This design was run with a modified .lib file in place of the original IHP SG13G2 PDK's. Gate delays, capacitances and power were changed (see the excerpt below), so these are not the results of the original IHP SG13G2. The PDK's .lef, .gds and wire RC files are unchanged.

$ cat src/rtl/clk_div_prog_if.sv
// -----------------------------------------------------------------------------
// clk_div_prog_if
// Bundles the control and status signals of the programmable clock divider.
//   master : drives en, div_val, div_load, frame_len; observes the outputs
//   slave  : the divider itself (receives controls, drives tick, sclk_sq,
//            frame, div_ack, div_err, cnt)
// -----------------------------------------------------------------------------
interface clk_div_prog_if #(
    parameter int DIV_W = 8,
    parameter int FRM_W = 16
);
    logic             en;         // count enable, 0 freezes all counters
    logic [DIV_W-1:0] div_val;    // requested divisor (period in clk cycles)
    logic             div_load;   // one-cycle request to load div_val
    logic [FRM_W-1:0] frame_len;  // ticks per frame, 0 disables frame output
    logic             tick;       // one-clk pulse per divisor period
    logic             sclk_sq;    // square wave at clk/div
    logic             frame;      // pulse with the last tick of each frame
    logic             div_ack;    // pending divisor took effect
    logic             div_err;    // load request rejected
    logic [DIV_W-1:0] cnt;        // current cycle-counter value

    modport master (
        output en, div_val, div_load, frame_len,
        input  tick, sclk_sq, frame, div_ack, div_err, cnt
    );

    modport slave (
        input  en, div_val, div_load, frame_len,
        output tick, sclk_sq, frame, div_ack, div_err, cnt
    );
endinterface

$ cat src/rtl/clk_div_prog.sv
// -----------------------------------------------------------------------------
// clk_div_prog
// Programmable clock divider with a tick pulse, a registered square wave and
// a framing pulse every frame_len ticks. A new divisor is staged in a pending
// register and only takes effect at a period boundary, so periods are never
// cut short while counting.
//   clk  : system clock, all state changes on the rising edge
//   rst  : synchronous, active-high reset
//   bus  : clk_div_prog_if.slave (controls in, tick/sclk_sq/frame/div_ack/
//          div_err/cnt out)
// All outputs are registers; each output register is loaded with the value
// that matches the counter state it will be shown alongside, so tick is high
// exactly while cnt == div-1 and sclk_sq == (cnt < div/2).
// -----------------------------------------------------------------------------
module clk_div_prog #(
    parameter int DIV_W       = 8,
    parameter int FRM_W       = 16,
    parameter int DEFAULT_DIV = 133
) (
    input  logic           clk,
    input  logic           rst,
    clk_div_prog_if.slave  bus
);

    localparam logic [DIV_W-1:0] DIV_RST  = DIV_W'(DEFAULT_DIV);
    localparam logic [DIV_W-1:0] DIV_ONE  = DIV_W'(1);
    localparam logic [DIV_W-1:0] DIV_MIN  = DIV_W'(2);
    localparam logic [FRM_W-1:0] FRM_ONE  = FRM_W'(1);

    // state
    logic [DIV_W-1:0] div_q, div_d;            // active divisor
    logic [DIV_W-1:0] pend_val_q, pend_val_d;  // staged divisor
    logic             pend_q, pend_d;          // staged divisor valid
    logic [DIV_W-1:0] cnt_q, cnt_d;
    logic [FRM_W-1:0] fcnt_q, fcnt_d;
    logic             tick_q, tick_d;
    logic             sclk_q, sclk_d;
    logic             frame_q, frame_d;
    logic             ack_q, ack_d;
    logic             err_q, err_d;

    // decode
    logic load_ok;
    logic load_bad;
    logic at_last;
    logic wrap;
    logic apply;

    always_comb begin
        load_ok  = bus.div_load && (bus.div_val >= DIV_MIN);
        load_bad = bus.div_load && (bus.div_val <  DIV_MIN);
        // >= rather than == so a counter left above a freshly applied
        // smaller divisor can never run on past it.
        at_last  = (cnt_q >= (div_q - DIV_ONE));
        wrap     = bus.en && at_last;
        // While stopped there is no period boundary to wait for, so a
        // pending divisor goes in on the next edge.
        apply    = pend_q && (wrap || !bus.en);

        div_d      = div_q;
        pend_val_d = pend_val_q;
        pend_d     = pend_q;
        cnt_d      = cnt_q;
        fcnt_d     = fcnt_q;
        frame_d    = 1'b0;
        ack_d      = 1'b0;
        err_d      = load_bad;

        if (apply) begin
            div_d  = pend_val_q;
            pend_d = 1'b0;
            ack_d  = 1'b1;
        end

        // Evaluated after apply so a load landing on the apply edge becomes
        // the next pending value instead of being lost.
        if (load_ok) begin
            pend_val_d = bus.div_val;
            pend_d     = 1'b1;
        end

        if (bus.en) begin
            cnt_d = wrap ? '0 : cnt_q + DIV_ONE;
        end else if (apply && (cnt_q > (pend_val_q - DIV_ONE))) begin
            // Divisor shrank while stopped: park on the last count so the
            // first enabled edge wraps cleanly.
            cnt_d = pend_val_q - DIV_ONE;
        end

        tick_d = bus.en && (cnt_d == (div_d - DIV_ONE));
        sclk_d = (cnt_d < (div_d >> 1));

        if (bus.frame_len == '0) begin
            fcnt_d = '0;
        end else if (tick_d) begin
            // >= also catches frame_len lowered below the running count.
            if (fcnt_q >= (bus.frame_len - FRM_ONE)) begin
                fcnt_d  = '0;
                frame_d = 1'b1;
            end else begin
                fcnt_d = fcnt_q + FRM_ONE;
            end
        end
    end

    always_ff @(posedge clk) begin
        if (rst) begin
            div_q      <= DIV_RST;
            pend_val_q <= DIV_RST;
            pend_q     <= 1'b0;
            cnt_q      <= '0;
            fcnt_q     <= '0;
            tick_q     <= 1'b0;
            sclk_q     <= 1'b0;
            frame_q    <= 1'b0;
            ack_q      <= 1'b0;
            err_q      <= 1'b0;
        end else begin
            div_q      <= div_d;
            pend_val_q <= pend_val_d;
            pend_q     <= pend_d;
            cnt_q      <= cnt_d;
            fcnt_q     <= fcnt_d;
            tick_q     <= tick_d;
            sclk_q     <= sclk_d;
            frame_q    <= frame_d;
            ack_q      <= ack_d;
            err_q      <= err_d;
        end
    end

    assign bus.tick    = tick_q;
    assign bus.sclk_sq = sclk_q;
    assign bus.frame   = frame_q;
    assign bus.div_ack = ack_q;
    assign bus.div_err = err_q;
    assign bus.cnt     = cnt_q;

endmodule

$ cat src/flat_wrapper.sv
// flat-port wrapper written by rule: the top's interface ports become plain ports
module clk_div_prog_flat 
#(
    parameter int DIV_W       = 8,
    parameter int FRM_W       = 16,
    parameter int DEFAULT_DIV = 133
)
  (clk, rst, bus_en, bus_div_val, bus_div_load, bus_frame_len, bus_tick, bus_sclk_sq, bus_frame, bus_div_ack, bus_div_err, bus_cnt);
  clk_div_prog_if #(.DIV_W(DIV_W), .FRM_W(FRM_W)) bus_i ();
  input  logic clk;
  input  logic rst;
  input wire logic [$bits(bus_i.en)-1:0] bus_en;
  input wire logic [$bits(bus_i.div_val)-1:0] bus_div_val;
  input wire logic [$bits(bus_i.div_load)-1:0] bus_div_load;
  input wire logic [$bits(bus_i.frame_len)-1:0] bus_frame_len;
  output wire logic [$bits(bus_i.tick)-1:0] bus_tick;
  output wire logic [$bits(bus_i.sclk_sq)-1:0] bus_sclk_sq;
  output wire logic [$bits(bus_i.frame)-1:0] bus_frame;
  output wire logic [$bits(bus_i.div_ack)-1:0] bus_div_ack;
  output wire logic [$bits(bus_i.div_err)-1:0] bus_div_err;
  output wire logic [$bits(bus_i.cnt)-1:0] bus_cnt;
  assign bus_i.en = bus_en;
  assign bus_i.div_val = bus_div_val;
  assign bus_i.div_load = bus_div_load;
  assign bus_i.frame_len = bus_frame_len;
  assign bus_tick = bus_i.tick;
  assign bus_sclk_sq = bus_i.sclk_sq;
  assign bus_frame = bus_i.frame;
  assign bus_div_ack = bus_i.div_ack;
  assign bus_div_err = bus_i.div_err;
  assign bus_cnt = bus_i.cnt;
  clk_div_prog #(.DIV_W(DIV_W), .FRM_W(FRM_W), .DEFAULT_DIV(DEFAULT_DIV)) u_core (.clk(clk), .rst(rst), .bus(bus_i));
endmodule
$ cat config.mk
export PLATFORM = ihp-sg13g2
export DESIGN_NAME = clk_div_prog_flat
export DESIGN_NICKNAME = d
export VERILOG_FILES = /design/src/rtl/clk_div_prog_if.sv /design/src/rtl/clk_div_prog.sv /design/src/flat_wrapper.sv
export SDC_FILE = /design/constraint.sdc
export NUM_CORES = 1
export LEC_CHECK = 0
export ABC_AREA = 1
export BUFFER_PORTS_ARGS = -buffer_cell sg13g2_buf_4
export CORE_MARGIN = 20
export CORE_UTILIZATION = 50
export CTS_CLUSTER_SIZE = 7
export DETAILED_ROUTE_END_ITERATION = 16
export LIB_FILES = /design/modified/sg13g2_stdcell_typ_1p20V_25C.lib
export PLACE_DENSITY = 0.69
export SYNTH_ARGS = -nofsm -noshare
export SYNTH_HDL_FRONTEND = slang
export SYNTH_SLANG_ARGS = --single-unit
$ cat constraint.sdc
create_clock -name clk -period 3.5 [get_ports clk]
set_input_delay 0.7 -clock clk [delete_from_list [all_inputs] [get_ports clk]]
set_output_delay 0.7 -clock clk [all_outputs]
set_load 0.05 [all_outputs]
$ cat ihp-sg13g2_excerpts/config.mk
# Excerpt of ihp-sg13g2/config.mk
# The design's config.mk overrides what is set with ?=.
export DONT_USE_CELLS += \
sg13g2_lgcp_1 \
sg13g2_sighold \
sg13g2_slgcp_1 \
sg13g2_dfrbp_2
export IO_PLACER_V ?= Metal2
export IO_PLACER_H ?= Metal3
export CORE_MARGIN ?= 17.5
export PLACE_DENSITY ?= 0.65
export MIN_ROUTING_LAYER    ?= Metal2
export MAX_ROUTING_LAYER    ?= Metal5
$ cat ihp-sg13g2_excerpts/tech.lef
# Excerpt of ihp-sg13g2/lef/sg13g2_tech.lef
LAYER Metal1
  TYPE ROUTING ;
  DIRECTION HORIZONTAL ;
  PITCH 0.42 ;
  WIDTH 0.16 ;
END Metal1
LAYER Metal2
  TYPE ROUTING ;
  DIRECTION VERTICAL ;
  PITCH 0.48 ;
  WIDTH 0.20 ;
END Metal2
LAYER Metal3
  TYPE ROUTING ;
  DIRECTION HORIZONTAL ;
  PITCH 0.42 ;
  WIDTH 0.20 ;
END Metal3
LAYER Metal4
  TYPE ROUTING ;
  DIRECTION VERTICAL ;
  PITCH 0.48 ;
  WIDTH 0.20 ;
END Metal4
LAYER Metal5
  TYPE ROUTING ;
  DIRECTION HORIZONTAL ;
  PITCH 0.42 ;
  WIDTH 0.20 ;
END Metal5
# Excerpt of ihp-sg13g2/lef/sg13g2_stdcell.lef
SITE CoreSite
  CLASS CORE ;
  SIZE 0.48 BY 3.78 ;
END CoreSite
$ cat ihp-sg13g2_excerpts/setRC.tcl
# Excerpt of ihp-sg13g2/setRC.tcl
# Resistance in kohm and capacitance in pF, per um of wire. Final timing uses extracted values instead.
set_layer_rc -layer Metal2 -resistance 2.53519E-03 -capacitance 1.69121E-04
set_layer_rc -layer Metal3 -resistance 1.54329E-03 -capacitance 1.82832E-04
set_layer_rc -layer Metal4 -resistance 6.31424E-04 -capacitance 1.66454E-04
set_layer_rc -layer Metal5 -resistance 6.84051E-04 -capacitance 8.57431E-05
set_wire_rc -signal -resistance 2.07259E-03 -capacitance 1.73072E-04
set_wire_rc -clock -resistance 2.48603E-03 -capacitance 1.44812E-04
$ cat ihp-sg13g2_excerpts/modified/cells.lib
/* modified .lib (not the original values) */
/* Excerpt of the modified library that the flow read. Cells: for some kinds of gate, the type with
   the most instances after synthesis of run 1. It also covers part of the worst setup path after
   synthesis of run 1. Delay tables are given for some arcs of that path, cut to the rows and
   columns near its slews and loads. Of an arc's conditions, only those that set its delay on the
   path are kept. Further tables are examples, with their first few index points only. Everything
   else is left out. */
/* /design/modified/sg13g2_stdcell_typ_1p20V_25C.lib (modified) */
library (sg13g2_stdcell_typ_1p20V_25C) {
  delay_model : table_lookup;
  capacitive_load_unit (1,pf);
  leakage_power_unit : "1pW";
  time_unit : "1ns";
  voltage_unit : "1V";
  nom_voltage : 1.2;
  power_lut_template (POWER_7x7ds1) {
    variable_1 : input_transition_time;
    variable_2 : total_output_net_capacitance;
  }
  lu_table_template (TIMING_DELAY_7x7ds1) {
    variable_1 : input_net_transition;
    variable_2 : total_output_net_capacitance;
  }
  power_lut_template (passive_POWER_7x1ds1) {
    variable_1 : input_transition_time;
  }
  cell (sg13g2_a21oi_1) {
    area : 9.072;
    cell_leakage_power : 124.78;
    pin (Y) {
      direction : "output";
      function : "!((A1*A2)+B1)";
      max_capacitance : 0.3;
      timing () {
        related_pin : "A1";
        timing_sense : negative_unate;
        timing_type : combinational;
        cell_rise (TIMING_DELAY_7x7ds1) {
          index_1 ("0.0186, 0.0966, 0.174");
          index_2 ("0.001, 0.0234");
          values ( \
            "0.0652052, 0.248397", \
            "0.10098, 0.293515", \
            "0.120564, 0.331448" \
          );
        }
      }
    }
    pin (A1) {
      direction : "input";
      capacitance : 0.00210974;
    }
    pin (A2) {
      direction : "input";
      capacitance : 0.00213464;
    }
    pin (B1) {
      direction : "input";
      capacitance : 0.0020148;
    }
  }
  cell (sg13g2_and2_1) {
    area : 9.072;
    cell_leakage_power : 202.287;
    pin (X) {
      direction : "output";
      function : "(A*B)";
      max_capacitance : 0.3;
      timing () {
        related_pin : "A";
        timing_sense : positive_unate;
        timing_type : combinational;
        cell_rise (TIMING_DELAY_7x7ds1) {
          index_1 ("0.0186, 0.0966, 0.174, 0.3294, 0.6408");
          index_2 ("0.001, 0.0234, 0.039");
          values ( \
            "0.0609937, 0.124275, 0.164482", \
            "0.0906082, 0.154785, 0.194922", \
            "0.110042, 0.174979, 0.215324", \
            "0.137509, 0.20513, 0.245249", \
            "0.174133, 0.248435, 0.288457" \
          );
        }
      }
    }
    pin (A) {
      direction : "input";
      capacitance : 0.00241543;
    }
    pin (B) {
      direction : "input";
      capacitance : 0.00240931;
    }
  }
  cell (sg13g2_buf_1) {
    area : 7.2576;
    cell_leakage_power : 227.253;
    pin (X) {
      direction : "output";
      function : "A";
      max_capacitance : 0.3;
    }
    pin (A) {
      direction : "input";
      capacitance : 0.00215022;
    }
  }
  cell (sg13g2_buf_4) {
    area : 14.5152;
    pin (X) {
      direction : "output";
      function : "A";
      max_capacitance : 1.2;
      timing () {
        related_pin : "A";
        timing_sense : positive_unate;
        timing_type : combinational;
        cell_fall (TIMING_DELAY_7x7ds1) {
          index_1 ("0.0186, 0.0966, 0.174");
          index_2 ("0.001, 0.0936");
          values ( \
            "0.0537024, 0.108916", \
            "0.0858668, 0.141947", \
            "0.107091, 0.164966" \
          );
        }
      }
    }
    pin (A) {
      direction : "input";
      capacitance : 0.00351704;
    }
  }
  cell (sg13g2_dfrbpq_1) {
    area : 48.9888;
    cell_leakage_power : 745.353;
    pin (Q) {
      direction : "output";
      function : "IQ";
      max_capacitance : 0.3;
      timing () {
        related_pin : "CLK";
        timing_sense : non_unate;
        timing_type : rising_edge;
        cell_rise (TIMING_DELAY_7x7ds1) {
          index_1 ("0.0186, 0.0966");
          index_2 ("0.001, 0.0234, 0.039");
          values ( \
            "0.137555, 0.194969, 0.233087", \
            "0.170617, 0.228538, 0.266758" \
          );
        }
      }
    }
    pin (CLK) {
      direction : "input";
      capacitance : 0.00285277;
      internal_power () {
        rise_power (passive_POWER_7x1ds1) {
          index_1 ("0.0186, 0.0966, 0.174");
          values ( \
            "0.0104945, 0.0101275, 0.0101526" \
          );
        }
      }
    }
    pin (D) {
      direction : "input";
      capacitance : 0.00146221;
    }
    pin (RESET_B) {
      direction : "input";
      capacitance : 0.00523926;
    }
    ff (IQ,IQN) {
      clear : "RESET_B'";
      clocked_on : "CLK";
      next_state : "D";
    }
  }
  cell (sg13g2_inv_1) {
    area : 5.4432;
    cell_leakage_power : 71.1936;
    pin (Y) {
      direction : "output";
      function : "!(A)";
      max_capacitance : 0.3;
      timing () {
        related_pin : "A";
        timing_sense : negative_unate;
        timing_type : combinational;
        cell_rise (TIMING_DELAY_7x7ds1) {
          index_1 ("0.0186, 0.0966, 0.174");
          index_2 ("0.001, 0.0234, 0.039");
          values ( \
            "0.0289962, 0.119705, 0.180673", \
            "0.0561651, 0.179604, 0.243002", \
            "0.0697376, 0.227052, 0.297844" \
          );
        }
      }
      internal_power () {
        related_pin : "A";
        rise_power (POWER_7x7ds1) {
          index_1 ("0.0186, 0.0966, 0.174");
          index_2 ("0.001, 0.0234");
          values ( \
            "0.00118433, 0.00152297", \
            "0.00118398, 0.00133446", \
            "0.00132709, 0.00129102" \
          );
        }
      }
    }
    pin (A) {
      direction : "input";
      capacitance : 0.00223661;
    }
  }
  cell (sg13g2_nand2_1) {
    area : 7.2576;
    cell_leakage_power : 147.055;
    pin (Y) {
      direction : "output";
      function : "!(A*B)";
      max_capacitance : 0.3;
    }
    pin (A) {
      direction : "input";
      capacitance : 0.00277049;
    }
    pin (B) {
      direction : "input";
      capacitance : 0.002859;
    }
  }
  cell (sg13g2_nand2b_1) {
    area : 9.072;
    pin (Y) {
      direction : "output";
      function : "!(!A_N*B)";
      max_capacitance : 0.3;
      timing () {
        related_pin : "B";
        timing_sense : negative_unate;
        timing_type : combinational;
        cell_fall (TIMING_DELAY_7x7ds1) {
          index_1 ("0.0186, 0.0966");
          index_2 ("0.001, 0.0234");
          values ( \
            "0.0529976, 0.185508", \
            "0.0856367, 0.235152" \
          );
        }
      }
    }
    pin (A_N) {
      direction : "input";
      capacitance : 0.00215249;
    }
    pin (B) {
      direction : "input";
      capacitance : 0.00290436;
    }
  }
  cell (sg13g2_nor2_1) {
    area : 7.2576;
    cell_leakage_power : 101.167;
    pin (Y) {
      direction : "output";
      function : "!(A+B)";
      max_capacitance : 0.3;
    }
    pin (A) {
      direction : "input";
      capacitance : 0.00255417;
    }
    pin (B) {
      direction : "input";
      capacitance : 0.00245201;
    }
  }
  cell (sg13g2_nor2_2) {
    area : 10.8864;
    pin (Y) {
      direction : "output";
      function : "!(A+B)";
      max_capacitance : 0.3;
      timing () {
        related_pin : "A";
        timing_sense : negative_unate;
        timing_type : combinational;
        cell_fall (TIMING_DELAY_7x7ds1) {
          index_1 ("0.0966, 0.174, 0.3294");
          index_2 ("0.001, 0.0234");
          values ( \
            "0.0694237, 0.130592", \
            "0.0895862, 0.170099", \
            "0.116645, 0.227964" \
          );
        }
      }
    }
    pin (A) {
      direction : "input";
      capacitance : 0.00487479;
    }
    pin (B) {
      direction : "input";
      capacitance : 0.00470763;
    }
  }
  cell (sg13g2_nor3_1) {
    area : 9.072;
    pin (Y) {
      direction : "output";
      function : "!(A+B+C)";
      max_capacitance : 0.3;
      timing () {
        related_pin : "C";
        timing_sense : negative_unate;
        timing_type : combinational;
        cell_rise (TIMING_DELAY_7x7ds1) {
          index_1 ("0.0186, 0.0966, 0.174");
          index_2 ("0.001, 0.0234, 0.039");
          values ( \
            "0.0780574, 0.363382, 0.557374", \
            "0.113498, 0.405154, 0.599907", \
            "0.136885, 0.448219, 0.642527" \
          );
        }
      }
    }
    pin (A) {
      direction : "input";
      capacitance : 0.00252922;
    }
    pin (B) {
      direction : "input";
      capacitance : 0.0025387;
    }
    pin (C) {
      direction : "input";
      capacitance : 0.00243496;
    }
  }
  cell (sg13g2_o21ai_1) {
    area : 9.072;
    cell_leakage_power : 187.427;
    pin (Y) {
      direction : "output";
      function : "!((A1+A2)*B1)";
      max_capacitance : 0.3;
      timing () {
        related_pin : "B1";
        timing_sense : negative_unate;
        timing_type : combinational;
        when : "(!A1 * A2)";
        cell_fall (TIMING_DELAY_7x7ds1) {
          index_1 ("0.0186, 0.0966, 0.174");
          index_2 ("0.001, 0.0234");
          values ( \
            "0.0250367, 0.102845", \
            "0.0420813, 0.135222", \
            "0.0511323, 0.1629" \
          );
        }
      }
      internal_power () {
        related_pin : "B1";
        rise_power (POWER_7x7ds1) {
          index_1 ("0.0186, 0.0966, 0.174");
          index_2 ("0.001, 0.0234");
          values ( \
            "0.00153626, 0.00200214", \
            "0.00139714, 0.00178803", \
            "0.00153165, 0.00165681" \
          );
        }
      }
    }
    pin (A1) {
      direction : "input";
      capacitance : 0.00246123;
    }
    pin (A2) {
      direction : "input";
      capacitance : 0.00243864;
    }
    pin (B1) {
      direction : "input";
      capacitance : 0.00234303;
    }
  }
  cell (sg13g2_or2_1) {
    area : 9.072;
    cell_leakage_power : 197.619;
    pin (X) {
      direction : "output";
      function : "(A+B)";
      max_capacitance : 0.3;
      timing () {
        related_pin : "A";
        timing_sense : positive_unate;
        timing_type : combinational;
        cell_rise (TIMING_DELAY_7x7ds1) {
          index_1 ("0.0186, 0.0966, 0.174");
          index_2 ("0.001, 0.0234, 0.039");
          values ( \
            "0.0822954, 0.178618, 0.24203", \
            "0.136554, 0.233641, 0.29713", \
            "0.171546, 0.269901, 0.333331" \
          );
        }
      }
    }
    pin (A) {
      direction : "input";
      capacitance : 0.00190094;
    }
    pin (B) {
      direction : "input";
      capacitance : 0.00176878;
    }
  }
  cell (sg13g2_tiehi) {
    area : 7.2576;
    cell_leakage_power : 130.068;
    pin (L_HI) {
      direction : "output";
      function : "1";
    }
  }
  cell (sg13g2_xnor2_1) {
    area : 14.5152;
    cell_leakage_power : 317.47;
    pin (Y) {
      direction : "output";
      function : "!(A^B)";
      max_capacitance : 0.3;
      timing () {
        related_pin : "B";
        timing_sense : positive_unate;
        timing_type : combinational;
        when : "A";
        cell_fall (TIMING_DELAY_7x7ds1) {
          index_1 ("0.0186, 0.0966");
          index_2 ("0.001, 0.0234");
          values ( \
            "0.10719, 0.243153", \
            "0.154897, 0.294455" \
          );
        }
      }
    }
    pin (A) {
      direction : "input";
      capacitance : 0.00517205;
    }
    pin (B) {
      direction : "input";
      capacitance : 0.00468125;
    }
  }
}
The following results are with the modified .lib, not the original.
Word-level counts from Yosys, hierarchy flattened:

Index checks and enable logic that the tools add are counted.

* order comparisons: 6
* multiply operators: 0
* bitwise logic cells: 1
* equal/unequal tests: 1
* add/subtract/negate cells: 6
* divide/modulo/power cells: 0
* reduce and logical (&&, ||, !) cells: 12
* muxes and demuxes: 9
* shift-type cells: 0

Operator list (number)
* 8-bit 2-to-1 mux: 4
* 8-bit by 1-bit subtractor with 8-bit output (second input constant): 3
* 16-bit by 1-bit adder with 16-bit output (second input constant): 1
* 16-bit >= comparator: 1
* 16-bit logical NOT: 1
* 16-bit 2-to-1 mux: 1
* 16-bit by 1-bit subtractor with 16-bit output (second input constant): 1
* 8-bit by 1-bit adder with 8-bit output (second input constant): 1
* 8-bit equality test: 1
* 8-bit by 2-bit >= comparator with 1-bit output (second input constant): 1
* 8-bit >= comparator: 1
* 8-bit > comparator: 1
* 8-bit by 2-bit < comparator with 1-bit output (second input constant): 1
* 8-bit by 7-bit < comparator with 1-bit output: 1
* 1-bit logical AND: 6
* 1-bit 2-to-1 mux: 4
* 3-bit OR reduction: 1
* 2-bit nonzero test: 1
* 2-bit OR reduction: 1
* 1-bit logical NOT: 1
* 1-bit logical OR: 1
* 1-bit inverter: 1

* bits in writable memories: 0
* flip-flop bits (word level): 46
* memory bits (read-only): 0
* word-level logic and storage cells: 45
* input port bits: 28
* output and inout port bits: 13
* memories: 0
* bits in latches: 0

Depth between registers and ports, before layout:

Gate-level depths: netlist of run 1.

* word-level depth: 12
* mapped depth: 31
* gate-level depth less buffers: 29

Worst setup path before layout of run 1:

No wires, ideal clock.

* kind: input -> register
* start: input bus_frame_len[0]
* end: register u_core.fcnt_q[9]
* required time: 3.392 ns
* path buffers: 2
* arrival: 2.895 ns
* setup time: 0.108 ns
* slack: 0.497 ns
* stages on the path: 21
* cells stage by stage: nor2_2 > nand2b_2 > nor4_2 > and2_1 > and2_1 > and2_1 > and2_1 > nand2b_1 > nor2_2 > nand2_1 > nor2_2 > nand2_1 > xnor2_1 > nand2b_1 > nand2_1 > o21ai_1 > buf_4 > buf_4 > nor3_1 > nor2_2 > nor2_2

* word-level cells in the longest chain between the ends: 3
* elaborated cells on any way between the ends: 5
* those cells by class: add/sub: 1; order compare: 1; mux: 1; reduce/logical: 2

Ends and longest elaborated chain
* start: declaration: line flat_wrapper.sv:15 `input wire logic [$bits(bus_i.frame_len)-1:0] bus_frame_len;`
* 16-bit by 1-bit subtractor with 16-bit output: line clk_div_prog.sv:97 `if (fcnt_q >= (bus.frame_len - FRM_ONE)) begin`
* 16-bit >= comparator: line clk_div_prog.sv:97
* 16-bit 2-to-1 mux: line clk_div_prog.sv:97
* end signal: assignment: line clk_div_prog.sv:123 `fcnt_q <= fcnt_d;`
* end: declaration: line clk_div_prog.sv:35 `logic [FRM_W-1:0] fcnt_q, fcnt_d;`

Parallel ways exist; a longest one is shown, timed or not.
A chain may end at the register's enable or synchronous reset.

Final worst setup path of run 1:

* start: register u_core.div_q[0]
* end: register u_core.fcnt_q[1]

* word-level cells in the longest chain between the ends: 10
* elaborated cells on any way between the ends: 13
* those cells by class: add/sub: 2; order compare: 1; eq/ne: 1; mux: 4; reduce/logical: 5

Ends and longest elaborated chain
* start: declaration: line clk_div_prog.sv:31 `logic [DIV_W-1:0] div_q, div_d;`
* start signal: assignment: line clk_div_prog.sv:119 `div_q <= div_d;`
* branches (longest 8 deep; another with 8-bit by 1-bit subtractor with 8-bit output)
* 8-bit equality test *: line clk_div_prog.sv:90 `tick_d = bus.en && (cnt_d == (div_d - DIV_ONE));`
* 1-bit logical AND *: line clk_div_prog.sv:90

Every way passes the cells marked *.

The excerpt's cells in the synthesized netlist of run 1:

Instances and area
* o21ai_1: number 130, area 1179.4 µm²
* inv_1: number 121, area 658.6 µm²
* nand2_1: number 73, area 529.8 µm²
* nor2_1: number 68, area 493.5 µm²
* dfrbpq_1: number 46, area 2253.5 µm²
* nor2_2: number 36, area 391.9 µm²
* and2_1: number 22, area 199.6 µm²
* nor3_1: number 18, area 163.3 µm²
* xnor2_1: number 16, area 232.2 µm²
* a21oi_1: number 13, area 117.9 µm²
* buf_1: number 9, area 65.3 µm²
* nand2b_1: number 7, area 63.5 µm²
* buf_4: number 6, area 87.1 µm²
* or2_1: number 2, area 18.1 µm²
* tiehi: number 1, area 7.3 µm²
* types not in the excerpt (18): number 76, area 866.9 µm²
* total: number 644, area 7328.0 µm²

Worst setup path after synthesis of run 1, arc by arc:

No wires, ideal clock.

* kind: input -> register
* arrival at the input port: 0.7000 ns

Arcs
* nor2_2: arc A -> Y, edges fall -> rise, input transition 0.0000 ns, fanout 3, output load 0.0121 pF, cell delay 0.0937 ns, arrival at the output 0.7937 ns
* nand2b_2: arc B -> Y, edges rise -> fall, input transition 0.0928 ns, fanout 4, output load 0.0138 pF, cell delay 0.1139 ns, arrival at the output 0.9076 ns
* nor4_2: arc D -> Y, edges fall -> rise, input transition 0.0909 ns, fanout 2, output load 0.0071 pF, cell delay 0.1733 ns, arrival at the output 1.0808 ns
* and2_1: arc A -> X, edges rise -> rise, input transition 0.1813 ns, fanout 2, output load 0.0071 pF, cell delay 0.1291 ns, arrival at the output 1.2100 ns
* and2_1: arc A -> X, edges rise -> rise, input transition 0.0436 ns, fanout 2, output load 0.0071 pF, cell delay 0.0878 ns, arrival at the output 1.2978 ns
* and2_1: arc A -> X, edges rise -> rise, input transition 0.0396 ns, fanout 2, output load 0.0071 pF, cell delay 0.0863 ns, arrival at the output 1.3841 ns
* and2_1: arc A -> X, edges rise -> rise, input transition 0.0395 ns, fanout 2, output load 0.0077 pF, cell delay 0.0880 ns, arrival at the output 1.4721 ns
* nand2b_1: arc B -> Y, edges rise -> fall, input transition 0.0416 ns, fanout 2, output load 0.0092 pF, cell delay 0.1132 ns, arrival at the output 1.5852 ns
* nor2_2: arc B -> Y, edges fall -> rise, input transition 0.0958 ns, fanout 2, output load 0.0075 pF, cell delay 0.1066 ns, arrival at the output 1.6919 ns
* nand2_1: arc A -> Y, edges rise -> fall, input transition 0.0881 ns, fanout 2, output load 0.0092 pF, cell delay 0.1276 ns, arrival at the output 1.8194 ns
* nor2_2: arc B -> Y, edges fall -> rise, input transition 0.1039 ns, fanout 2, output load 0.0075 pF, cell delay 0.1091 ns, arrival at the output 1.9285 ns
* nand2_1: arc A -> Y, edges rise -> fall, input transition 0.0900 ns, fanout 2, output load 0.0070 pF, cell delay 0.1128 ns, arrival at the output 2.0413 ns
* xnor2_1: arc B -> Y, edges fall -> fall, input transition 0.0883 ns, fanout 2, output load 0.0043 pF, cell delay 0.1705 ns, arrival at the output 2.2118 ns
* nand2b_1: arc A_N -> Y, edges fall -> fall, input transition 0.0710 ns, fanout 2, output load 0.0050 pF, cell delay 0.1422 ns, arrival at the output 2.3540 ns
* nand2_1: arc A -> Y, edges fall -> rise, input transition 0.0680 ns, fanout 1, output load 0.0024 pF, cell delay 0.0573 ns, arrival at the output 2.4113 ns
* o21ai_1: arc B1 -> Y, edges rise -> fall, input transition 0.0428 ns, fanout 1, output load 0.0034 pF, cell delay 0.0391 ns, arrival at the output 2.4503 ns
* buf_4: arc A -> X, edges fall -> fall, input transition 0.0360 ns, fanout 8, output load 0.0200 pF, cell delay 0.0722 ns, arrival at the output 2.5226 ns
* buf_4: arc A -> X, edges fall -> fall, input transition 0.0264 ns, fanout 10, output load 0.0238 pF, cell delay 0.0705 ns, arrival at the output 2.5931 ns
* nor3_1: arc C -> Y, edges fall -> rise, input transition 0.0285 ns, fanout 1, output load 0.0048 pF, cell delay 0.1316 ns, arrival at the output 2.7247 ns
* nor2_2: arc A -> Y, edges rise -> fall, input transition 0.1445 ns, fanout 1, output load 0.0049 pF, cell delay 0.0947 ns, arrival at the output 2.8194 ns
* nor2_2: arc A -> Y, edges fall -> rise, input transition 0.0593 ns, fanout 1, output load 0.0014 pF, cell delay 0.0753 ns, arrival at the output 2.8946 ns

* arrival: 2.8946 ns
* required time: 3.3921 ns
* slack: 0.4975 ns

The following results are with the modified .lib, not the original.
==> out/results.tsv, run 1 <==
stage	metric	value	unit
power	Reg power frac	0.679	
timing	Final Setup Violations	0	
floorplan	core footprint	0.0141	mm²
floorplan	initial core utilization	0.519	
finish	final instance area	0.00834	mm²
finish	post-route insts no fill	749	
drt	Via Count	3998	
clock_tree	CTS tree	done	
synthesis	ranking of synthesized cells by area	dfrbpq_1, o21ai_1, inv_1	
floorplan	Tapcells	0	
clock_tree	Clk Latency, worst-skew pair	200	ps
synthesis	post-synthesis mux area share	0	
synthesis	Unique masters post-synth	33	
synthesis	Synth area leader	dfrbpq_1	
setup_path	CP max stage delay	210	ps
flow_run	Max Cap Viol	0	
placement	placed instance count	728	
timing	Slew Limit Fails	0	
drt	vias per inst	5.34	
global_route	global-route wire length before repair	23300	µm
timing	worst slew pin tran	271	ps
timing	fin crit period	3160	ps
clock_tree	# H-tree levels	3	
power	Comb power frac	0.131	
drt	DR WL/cell	18.8	µm
timing	Final period util	0.901	
setup_path	Crit. End Element	flip-flop	
timing	Rel. slew slack	0.892	
setup_path	Arrival @ worst endpoint	3240	ps
setup_path	Top delay family on crit path	simple AND/OR/NAND/NOR gates	
power	Clk network pwr share	0.190	
timing	RSZ-0062 raised after global routing	false	
synthesis	Post-synth top cells	o21ai_1, inv_1, nand2_1	
drt	wl on Metal2	7220	µm
min_path	hold path depth	2	
floorplan	site row count	31	
timing	Worst Clk Skew	9.73	ps
clock_tree	Clock transition at path regs	40	ps
setup_path	r2r startpoint	u_core.div_q[0]	
setup_path	register-to-register setup slack	340	ps
finish	share of layout cells above drive strength 1	0.148	
synthesis	sequential area share after synthesis	0.308	
global_route	Overflow after GRT	0	
floorplan	Ports	41	
min_path	WHS Endpoint	u_core.fcnt_q[1]	
timing	final hold slack	310	ps
global_route	GRT Total Usage	0.0753	
clock_tree	CTS Buf Count	9	
finish	area delta synth->final	13.8	%
drt	WL Metal4	191	µm
min_path	hold path startpoint	u_core.fcnt_q[1]	
synthesis	count leader, synth	o21ai_1	
power	Power Internal	0.000803	W
outcome	status	completed	
global_route	antenna violations before repair	0	
drt	DRT Wirelength	14100	µm
setup_path	Crit Reg-Reg Endpoint	u_core.fcnt_q[1]	
drt	Detailed Routing Iterations Pass 1	4	
global_route	largest net degree at the start of global routing	9	
drt	Routed Antenna Nets	0	
global_route	vias in the first global route	3964	
timing	setup TNS	0	ps
setup_path	Worst Path Buf+Inv	6	
setup_path	worst-path fanout max	6	
timing	max-fanout violation count	0	
synthesis	Cells after Synth	644	
synthesis	mapped cell area	0.00733	mm²
floorplan	die extent in x	161	µm
placement	port bufs	40	
setup_path	WP data required	3590	ps
setup_path	Critical Path Slowest Stage Cell	dfrbpq_1	
synthesis	average cell area after synthesis	11.4	µm²
synthesis	Simple-Gate Fraction of Synth Area	0.320	
synthesis	Compound-Gate Fraction of Synth Area	0.194	
timing	Max Fclk	317	MHz
power	net switching share of the total power	0.211	
setup_path	crit start category	flip-flop	
synthesis	flop and latch count out of synthesis	46	
power	Total Power	0.00102	W
power	Leak	795	nW
finish	Nets	777	
synthesis	YS warnings	1	
finish	ant diodes	0	
clock_tree	CTS root buffer	buf_4	
min_path	worst hold path class	flip-flop to flip-flop	
power	net switching power	0.000215	W
placement	Area after DPL	0.00811	mm²
power	VDD IR max	0.00307	V
synthesis	ys flop type	dfrbpq_1	
setup_path	Setup CP Type	flip-flop to flip-flop	
timing	Final Hold Viols	0	
clock_tree	clock sinks	46	
clock_tree	Clock Path Buffers	2	
floorplan	Die Y	161	µm
synthesis	area share of the largest cell type after synthesis	0.308	
setup_path	Worst Reg-to-Reg Cells	27	
drt	DR WL Metal3	6670	µm
synthesis	largest family of logic cells by synthesized area	simple AND/OR/NAND/NOR gates	
drt	drt first-iter violations	146	
power	Power per Cell Area	122	mW/mm²
placement	final RePlAce weighted congestion	0.502	
drt	Residual DRC	0	
synthesis	post-synthesis xor/xnor area fraction	0.0376	
floorplan	die area	0.0259	mm²
placement	DP HPWL	11600	µm
setup_path	Top cell by count, worst path	o21ai_1	
clock_tree	hold-fix buffers at CTS	0	
-- routing by layer --
layer,GRT usage,up-vias,share of wire
Metal1,-,2226,-
Metal3,0.128,60,0.47
Metal2,0.178,1708,0.51
Metal4,0,4,0.014
Metal5,0,-,0.0011
-- worst reg2reg max path: stages, from the launching register on --
cell	delay, ps
dfrbpq_1	210
nor2_2	150
nand3_1	200
o21ai_1	140
inv_1	70
o21ai_1	70
and2_1	80
o21ai_1	40
and2_1	70
o21ai_1	170
nand2_2	160
buf_1	120
nand2_1	60
o21ai_1	110
buf_1	130
nor2_2	140
o21ai_1	120
o21ai_1	100
inv_1	70
o21ai_1	100
nand2_2	120
nand2_1	80
nor2_1	50
o21ai_1	70
buf_1	140
buf_2	120
nor2_1	70
nor2_1	90
-- logic make-up (layout without fill, tap and decap cells) --
group                     count (synthesis)  in the layout
and+or+nand+nor                         269            269
buffers and inverters                   155            215
AOI/OAI and AO/OA                       154            154
DFF                                      46             46
xor gates and xnor gates                 19             19
other                                     1             46
-- power groups by stage --
stage	combinational, W	sequential [W]	clock, W
2_1_floorplan	0.0000837	0.000700	0
3_3_place_gp	0.000125	0.000699	0
3_5_place_dp	0.000128	0.000700	0
4_1_cts	0.000129	0.000692	0.000204
5_1_grt	0.000152	0.000692	0.000220
6_report	0.000133	0.000692	0.000193
-- registers in the layout, summed over array words and instances, names as in the netlist --
name / flops
u_core.bus.tick: 1
u_core.div_q: 8
u_core.bus.frame: 1
u_core.bus.cnt: 8
u_core.fcnt_q: 16
u_core.bus.sclk_sq: 1
u_core.bus.div_ack: 1
u_core.bus.div_err: 1
u_core.pend_q: 1
u_core.pend_val_q: 8
-- final cells by class --
type,instances,area (µm²)
Inverter,132,738
Timing Repair Buffer,72,816
Clock buffer,11,149
Sequential cell,46,2250
Multi-Input combinational cell,442,4050
Tie cell,46,334
Fill cell,857,5780
-- timing repair --
item                                    in CTS  in global routing
setup buffers                                0                 10
resized for setup                            0                  4
endpoints found under the setup margin       0                 14
-- stage by stage --
step	utilization	worst slack [ps]
2_1_floorplan	-	497
3_3_place_gp	0.574	161
4_1_cts	0.585	218
6_report	0.591	345
5_1_grt	0.591	20.7
3_5_place_dp	0.574	15.5
-- how the worst max path moves through the flow --
stage / from / endpoint / cells past startpoint
finish: u_core.div_q[0] / u_core.fcnt_q[1] / 27
global route: u_core.div_q[0] / u_core.fcnt_q[1] / 27
CTS: bus_frame_len[0] / u_core.fcnt_q[9] / 21
detailed placement: bus_frame_len[0] / u_core.fcnt_q[9] / 21
global placement: bus_frame_len[0] / u_core.fcnt_q[8] / 21
floorplan: bus_frame_len[0] / u_core.fcnt_q[9] / 21
-- cells in the final DEF (no fill, tap or decap), types with 2 or more instances in the layout --
cell type	synthesis	layout
a21oi_1	13	13
a22oi_1	10	10
and2_1	22	22
and3_1	8	8
and4_1	3	3
buf_1	9	30
buf_2	5	4
buf_4	6	49
dfrbpq_1	46	46
inv_1	121	121
inv_2	11	11
nand2_1	73	70
nand2_2	5	8
nand2b_1	7	7
nand3_1	15	15
nand3b_1	2	2
nand4_1	2	2
nor2_1	68	68
nor2_2	36	36
nor2b_1	4	4
nor3_1	18	18
o21ai_1	130	130
or2_1	2	2
tiehi	1	46
xnor2_1	16	16
xor2_1	3	3
No activity file was read; power rests on OpenSTA's default activity.
==> run 2, diff against run 1 <==
--- a/config.mk
+++ b/config.mk
@@ -9,10 +9,12 @@
 export BUFFER_PORTS_ARGS = -buffer_cell sg13g2_buf_4
 export CORE_MARGIN = 20
 export CORE_UTILIZATION = 50
+export CTS_BUF_LIST = sg13g2_buf_4 sg13g2_buf_8
 export CTS_CLUSTER_SIZE = 7
 export DETAILED_ROUTE_END_ITERATION = 16
 export LIB_FILES = /design/modified/sg13g2_stdcell_typ_1p20V_25C.lib
 export PLACE_DENSITY = 0.69
+export RECOVER_POWER = 25
 export SYNTH_ARGS = -nofsm -noshare
 export SYNTH_HDL_FRONTEND = slang
 export SYNTH_SLANG_ARGS = --single-unit
The following results are with the modified .lib, not the original.
==> run 2 against run 1 <==
  * Sequential share of layout area rose by 0.30 points
  * Cell area fell by 1.1%
  * Fmax fell by 0.15%
  * Power rose by 0.49%
==> out/results.tsv, run 2 (synthesis results as in run 1) <==
stage	metric	value	unit	change
placement	pre-CTS setup slack	15.5	ps	unchanged
timing	worst slew pin tran	269	ps	was 271 ps
power	Leak	800	nW	was 795 nW
floorplan	Tapcells	0		unchanged
finish	commonest non-fill, non-tap cells in the layout	o21ai_1, inv_1, nand2_1		unchanged
power	Power per Cell Area	124	mW/mm²	was 122 mW/mm²
placement	port bufs	40		unchanged
placement	placed instance count	728		unchanged
timing	Rel. slew slack	0.893		was 0.892
power	Clk network pwr share	0.195		was 0.190
drt	DRT Wirelength	14100	µm	about the same
finish	post-route insts no fill	749		unchanged
finish	max FFs per register	16		unchanged
clock_tree	CTS Buf Count	9		unchanged
finish	Nets	777		unchanged
floorplan	die area	0.0259	mm²	unchanged
global_route	largest net degree at the start of global routing	9		unchanged
clock_tree	CTS root buffer	buf_4		unchanged
setup_path	WP data required	3580	ps	was 3590 ps
timing	Worst Clk Skew	10.5	ps	was 9.73 ps
finish	most common cell after layout, fill and taps aside	o21ai_1		unchanged
power	Comb power frac	0.129		was 0.131
finish	register area	0.00225	mm²	unchanged
global_route	GRT Total Usage	0.0750		was 0.0753
clock_tree	Clock transition at path regs	40	ps	about the same
power	VDD IR max	0.00332	V	was 0.00307 V
clock_tree	CTS tree	done		unchanged
timing	max-fanout violation count	0		unchanged
floorplan	core footprint	0.0141	mm²	unchanged
clock_tree	# H-tree levels	3		unchanged
drt	Residual DRC	0		unchanged
drt	Via Count	3994		was 3998
floorplan	site row count	31		unchanged
placement	final RePlAce weighted congestion	0.502		unchanged
global_route	antenna violations before repair	0		unchanged
power	Reg power frac	0.676		was 0.679
flow_run	Max Cap Viol	0		unchanged
finish	# fillers	867		was 857
timing	setup TNS	0	ps	unchanged
outcome	status	completed		unchanged
power	Total Power	0.00102	W	about the same
finish	area of the multi-input gates	0.00405	mm²	unchanged
setup_path	crit start category	flip-flop		unchanged
global_route	vias in the first global route	3961		was 3964
drt	drt first-iter violations	157		was 146
finish	register with the most flip-flops	u_core.fcnt_q		unchanged
timing	Slew Limit Fails	0		unchanged
floorplan	Ports	41		unchanged
drt	Routed Antenna Nets	0		unchanged
clock_tree	Clock Path Buffers	2		unchanged
setup_path	Arrival @ worst endpoint	3240	ps	about the same
finish	area delta synth->final	12.6	%	was 13.8%
min_path	worst hold path class	flip-flop to flip-flop		unchanged
drt	vias per inst	5.33		was 5.34
global_route	Overflow after GRT	0		unchanged
timing	RSZ-0062 raised after global routing	false		unchanged
timing	Final Setup Violations	0		unchanged
timing	fin crit period	3160	ps	about the same
timing	Final period util	0.903		was 0.901
floorplan	die extent in x	161	µm	unchanged
placement	DP HPWL	11600	µm	unchanged
setup_path	Setup CP Type	flip-flop to flip-flop		unchanged
floorplan	initial core utilization	0.519		unchanged
finish	ant diodes	0		unchanged
timing	Max Fclk	316	MHz	was 317 MHz
drt	Detailed Routing Iterations Pass 1	4		unchanged
power	net switching share of the total power	0.210		was 0.211
drt	DR WL/cell	18.8	µm	about the same
global_route	global-route wire length before repair	23200	µm	was 23300 µm
setup_path	Crit. End Element	flip-flop		unchanged
timing	Final Hold Viols	0		unchanged
clock_tree	hold-fix buffers at CTS	0		unchanged
timing	Setup WS post-layout	340	ps	was 345 ps
clock_tree	Clk Latency, worst-skew pair	200	ps	about the same
finish	share of layout cells above drive strength 1	0.130		was 0.148
setup_path	worst-path fanout max	6		unchanged
power	net switching power	0.000215	W	about the same
clock_tree	clock sinks	46		unchanged
floorplan	Die Y	161	µm	unchanged
power	Power Internal	0.000808	W	was 0.000803 W
run 2: critical path: stages (launching register included):
cell,delay [ps]
dfrbpq_1,210
nor2_2,150
nand3_1,200
o21ai_1,140
inv_1,70
o21ai_1,70
and2_1,80
o21ai_1,40
and2_1,70
o21ai_1,170
nand2_2,160
buf_1,120
nand2_1,60
o21ai_1,110
buf_1,130
nor2_2,140
o21ai_1,120
o21ai_1,100
inv_1,70
o21ai_1,100
nand2_2,120
nand2_1,80
nor2_1,50
o21ai_1,70
buf_1,140
buf_2,120
nor2_1,70
nor2_1,90
run 2: cell type report:
class | count | share of cell area
multi-input cells | 442 | 0.491
tie cells | 46 | 0.0405
inverters | 132 | 0.0895
repair buffers | 72 | 0.0867
flip-flops and latches | 46 | 0.273
clock buffers | 11 | 0.0194
run 2: per-layer routing:
| metal | vias to the layer above | share of wire | GRT usage | wire, µm |
|---|---|---|---|---|
| Metal1 | 2225 | - | - | - |
| Metal2 | 1701 | 0.51 | 0.177 | 7150 |
| Metal3 | 68 | 0.47 | 0.128 | 6670 |
| Metal4 | 0 | 0.020 | 0 | 276 |
| Metal5 | - | 0 | 0 | 0 |
run 2: per-stage QoR:
step	hold slack [ps]	utilization	cell area [µm²]
6_report	311	0.584	8250
4_1_cts	313	0.586	8270
5_1_grt	326	0.584	8250
3_3_place_gp	293	0.574	8110
2_1_floorplan	275	-	7650
3_5_place_dp	303	0.574	8110
run 2: repair_timing:
item	4_1_cts	5_1_grt
endpoints found under the setup margin	0	14
endpoints found under the hold margin	0	0
resized for setup	0	4
setup buffers	0	10
run 2: path summary, 6_finish.rpt:
kind | startpoint | to | slack, ps | depth (start not counted)
worst max-delay path | u_core.div_q[0] | u_core.fcnt_q[1] | 340 | 27
worst max register to register | u_core.div_q[0] | u_core.fcnt_q[1] | 340 | 27
worst min-delay path | u_core.fcnt_q[1] | u_core.fcnt_q[1] | 310 | 2
worst min register to register | u_core.fcnt_q[1] | u_core.fcnt_q[1] | 310 | 2
run 2: power groups by stage:
stage	combinational, W	sequential [W]	clock [W]
6_report	0.000132	0.000692	0.000200
5_1_grt	0.000151	0.000692	0.000227
4_1_cts	0.000129	0.000692	0.000212
3_5_place_dp	0.000128	0.000700	0
3_3_place_gp	0.000125	0.000699	0
2_1_floorplan	0.0000837	0.000700	0
==> run 3, diff against run 2 <==
--- a/config.mk
+++ b/config.mk
@@ -7,13 +7,15 @@
 export LEC_CHECK = 0
 export ABC_AREA = 1
 export BUFFER_PORTS_ARGS = -buffer_cell sg13g2_buf_4
+export CELL_PAD_IN_SITES_DETAIL_PLACEMENT = 1
+export CELL_PAD_IN_SITES_GLOBAL_PLACEMENT = 1
 export CORE_MARGIN = 20
-export CORE_UTILIZATION = 50
+export CORE_UTILIZATION = 47
 export CTS_BUF_LIST = sg13g2_buf_4 sg13g2_buf_8
 export CTS_CLUSTER_SIZE = 7
 export DETAILED_ROUTE_END_ITERATION = 16
 export LIB_FILES = /design/modified/sg13g2_stdcell_typ_1p20V_25C.lib
-export PLACE_DENSITY = 0.69
+export PLACE_DENSITY = 0.84
 export RECOVER_POWER = 25
 export SYNTH_ARGS = -nofsm -noshare
 export SYNTH_HDL_FRONTEND = slang
The following results are with the modified .lib, not the original.
==> run 3 against run 2 <==
  * Largest cell class unchanged
  * Largest power group unchanged
  * Critical path type is now primary input to flip-flop
  * Die area rose by 4.8%
  * Combinational power rose by 4%
  * Cell area rose by 0.99%
  * Wire length rose by 15%
==> out/results.tsv, run 3 (synthesis results as in run 1) <==
stage	metric	value	unit	change
placement	DP HPWL	13700	µm	was 11600 µm
clock_tree	Clock transition at path regs	40	ps	about the same
clock_tree	CTS tree	done		unchanged
drt	Detailed Routing Iterations Pass 1	4		unchanged
timing	Worst Clk Skew	6.69	ps	was 10.5 ps
timing	fin crit period	3220	ps	was 3160 ps
timing	Slew Limit Fails	0		unchanged
finish	max FFs per register	16		unchanged
setup_path	Worst Reg-to-Reg Cells	28		was 27
min_path	hold path depth	2		unchanged
clock_tree	clock sinks	46		unchanged
setup_path	crit start category	primary input		was flip-flop
drt	drt first-iter violations	199		was 157
finish	# fillers	1207		was 867
finish	commonest non-fill, non-tap cells in the layout	o21ai_1, inv_1, nand2_1		unchanged
min_path	worst hold path class	flip-flop to flip-flop		unchanged
setup_path	worst-path fanout max	8		was 6
global_route	vias in the first global route	4327		was 3961
global_route	global-route wire length before repair	26400	µm	was 23200 µm
finish	register with the most flip-flops	u_core.fcnt_q		unchanged
placement	port bufs	40		unchanged
floorplan	Ports	41		unchanged
floorplan	site row count	32		was 31
floorplan	die area	0.0272	mm²	was 0.0259 mm²
outcome	status	completed		unchanged
clock_tree	# H-tree levels	3		unchanged
flow_run	Max Cap Viol	0		unchanged
power	VDD IR max	0.00271	V	was 0.00332 V
finish	most common cell after layout, fill and taps aside	o21ai_1		unchanged
finish	Nets	783		was 777
timing	final hold slack	316	ps	was 311 ps
setup_path	Setup CP Type	primary input to flip-flop		was flip-flop to flip-flop
drt	DRT Wirelength	16300	µm	was 14100 µm
floorplan	core footprint	0.0150	mm²	was 0.0141 mm²
global_route	Overflow after GRT	0		unchanged
global_route	GRT Total Usage	0.0840		was 0.0750
setup_path	Arrival @ worst endpoint	3310	ps	was 3240 ps
timing	Rel. slew slack	0.884		was 0.893
drt	Residual DRC	0		unchanged
setup_path	WP data required	3590	ps	was 3580 ps
finish	ant diodes	0		unchanged
timing	worst slew pin tran	290	ps	was 269 ps
power	Total Power	0.00104	W	was 0.00102 W
clock_tree	CTS Buf Count	9		unchanged
drt	Routed Antenna Nets	0		unchanged
global_route	largest net degree at the start of global routing	9		unchanged
clock_tree	CTS root buffer	buf_4		unchanged
timing	Max Fclk	311	MHz	was 316 MHz
power	Power per Cell Area	125	mW/mm²	was 124 mW/mm²
finish	area delta synth->final	13.7	%	was 12.6%
floorplan	Tapcells	0		unchanged
finish	share of layout cells above drive strength 1	0.134		was 0.130
global_route	GR Util Metal3	0.139		was 0.128
timing	max-fanout violation count	0		unchanged
floorplan	die extent in x	165	µm	was 161 µm
global_route	Metal2 Usage GRT	0.204		was 0.177
drt	Via Count	4133		was 3994
clock_tree	Clk Latency, worst-skew pair	200	ps	about the same
timing	Final Setup Violations	0		unchanged
power	Leak	745	nW	was 800 nW
global_route	Metal4 Use GR	0		unchanged
timing	Final period util	0.919		was 0.903
drt	vias per inst	5.47		was 5.33
floorplan	initial core utilization	0.487		was 0.519
timing	Final Hold Viols	0		unchanged
global_route	busiest grt layer	Metal2		unchanged
placement	final RePlAce weighted congestion	0.517		was 0.502
drt	DR WL/cell	21.6	µm	was 18.8 µm
global_route	antenna violations before repair	0		unchanged
setup_path	Crit. End Element	flip-flop		unchanged
floorplan	Die Y	165	µm	was 161 µm
clock_tree	Clock Path Buffers	2		unchanged
-- run 3: changes by cell type in the layout (fill, tap and decap cells not counted), sizes merged --
cell and change:
buf +5, dlygate4sd2 +1
-- run 3: timing repair --
action | CTS | global route
setup endpoints to repair | 0 | 18
setup buffers | 0 | 12
hold buffers | 0 | 0
resized for setup | 0 | 3
-- run 3: area by class of cell --
cell class                 instances  area, µm²  share of cell area
multi-input combinational        442       4050               0.486
sequential                        46       2250               0.270
timing repair buffer              78        793              0.0952
inverter                         132        738              0.0886
tie                               46        334              0.0401
clock buffer                      11        160              0.0192
-- run 3: power by group --
part           internal (W)  total (W)  switching [W]
Combinational     0.0000432   0.000137      0.0000938
Sequential         0.000683   0.000691     0.00000810
Clock             0.0000820   0.000211       0.000128
-- run 3: final timing paths --
kind | startpoint | endpoint | slack (ps)
worst max register to register | u_core.div_q[0] | u_core.fcnt_q[11] | 360
worst max-delay path | bus_frame_len[0] | u_core.fcnt_q[5] | 280
worst min register to register | u_core.fcnt_q[6] | u_core.fcnt_q[6] | 320
worst min-delay path | u_core.fcnt_q[6] | u_core.fcnt_q[6] | 320
-- run 3: per-layer routing --
layer   wire length [µm]  part of all wire
Metal2              8550              0.53
Metal3              7330              0.45
Metal4               389             0.024
Metal5                 0                 0
-- run 3: per-stage QoR --
| stage | instance area, µm² | setup WS (ps) | setup TNS [ps] | std cells | util |
|---|---|---|---|---|---|
| floorplan | 7650 | 497 | 0 | 689 | - |
| global placement | 8160 | 157 | 0 | 732 | 0.543 |
| detailed placement | 8160 | -27.6 | -34.5 | 732 | 0.543 |
| CTS | 8320 | 175 | 0 | 743 | 0.553 |
| global route | 8330 | -22.5 | -40.2 | 755 | 0.554 |
| finish | 8330 | 283 | 0 | 755 | 0.554 |
-- run 3: critical path, stage by stage --
cell,delay [ps]
buf_4,50
nor2_2,110
nand2b_2,140
nor4_2,230
and2_1,140
and2_1,100
and2_1,110
and2_1,110
nand2b_1,110
nor2_2,140
nand2_2,110
nor2_2,120
nand2_2,100
xnor2_1,180
nand2b_1,160
nand2_1,70
o21ai_1,140
buf_8,110
nor3_1,170
nor2_2,110
nor2_2,90
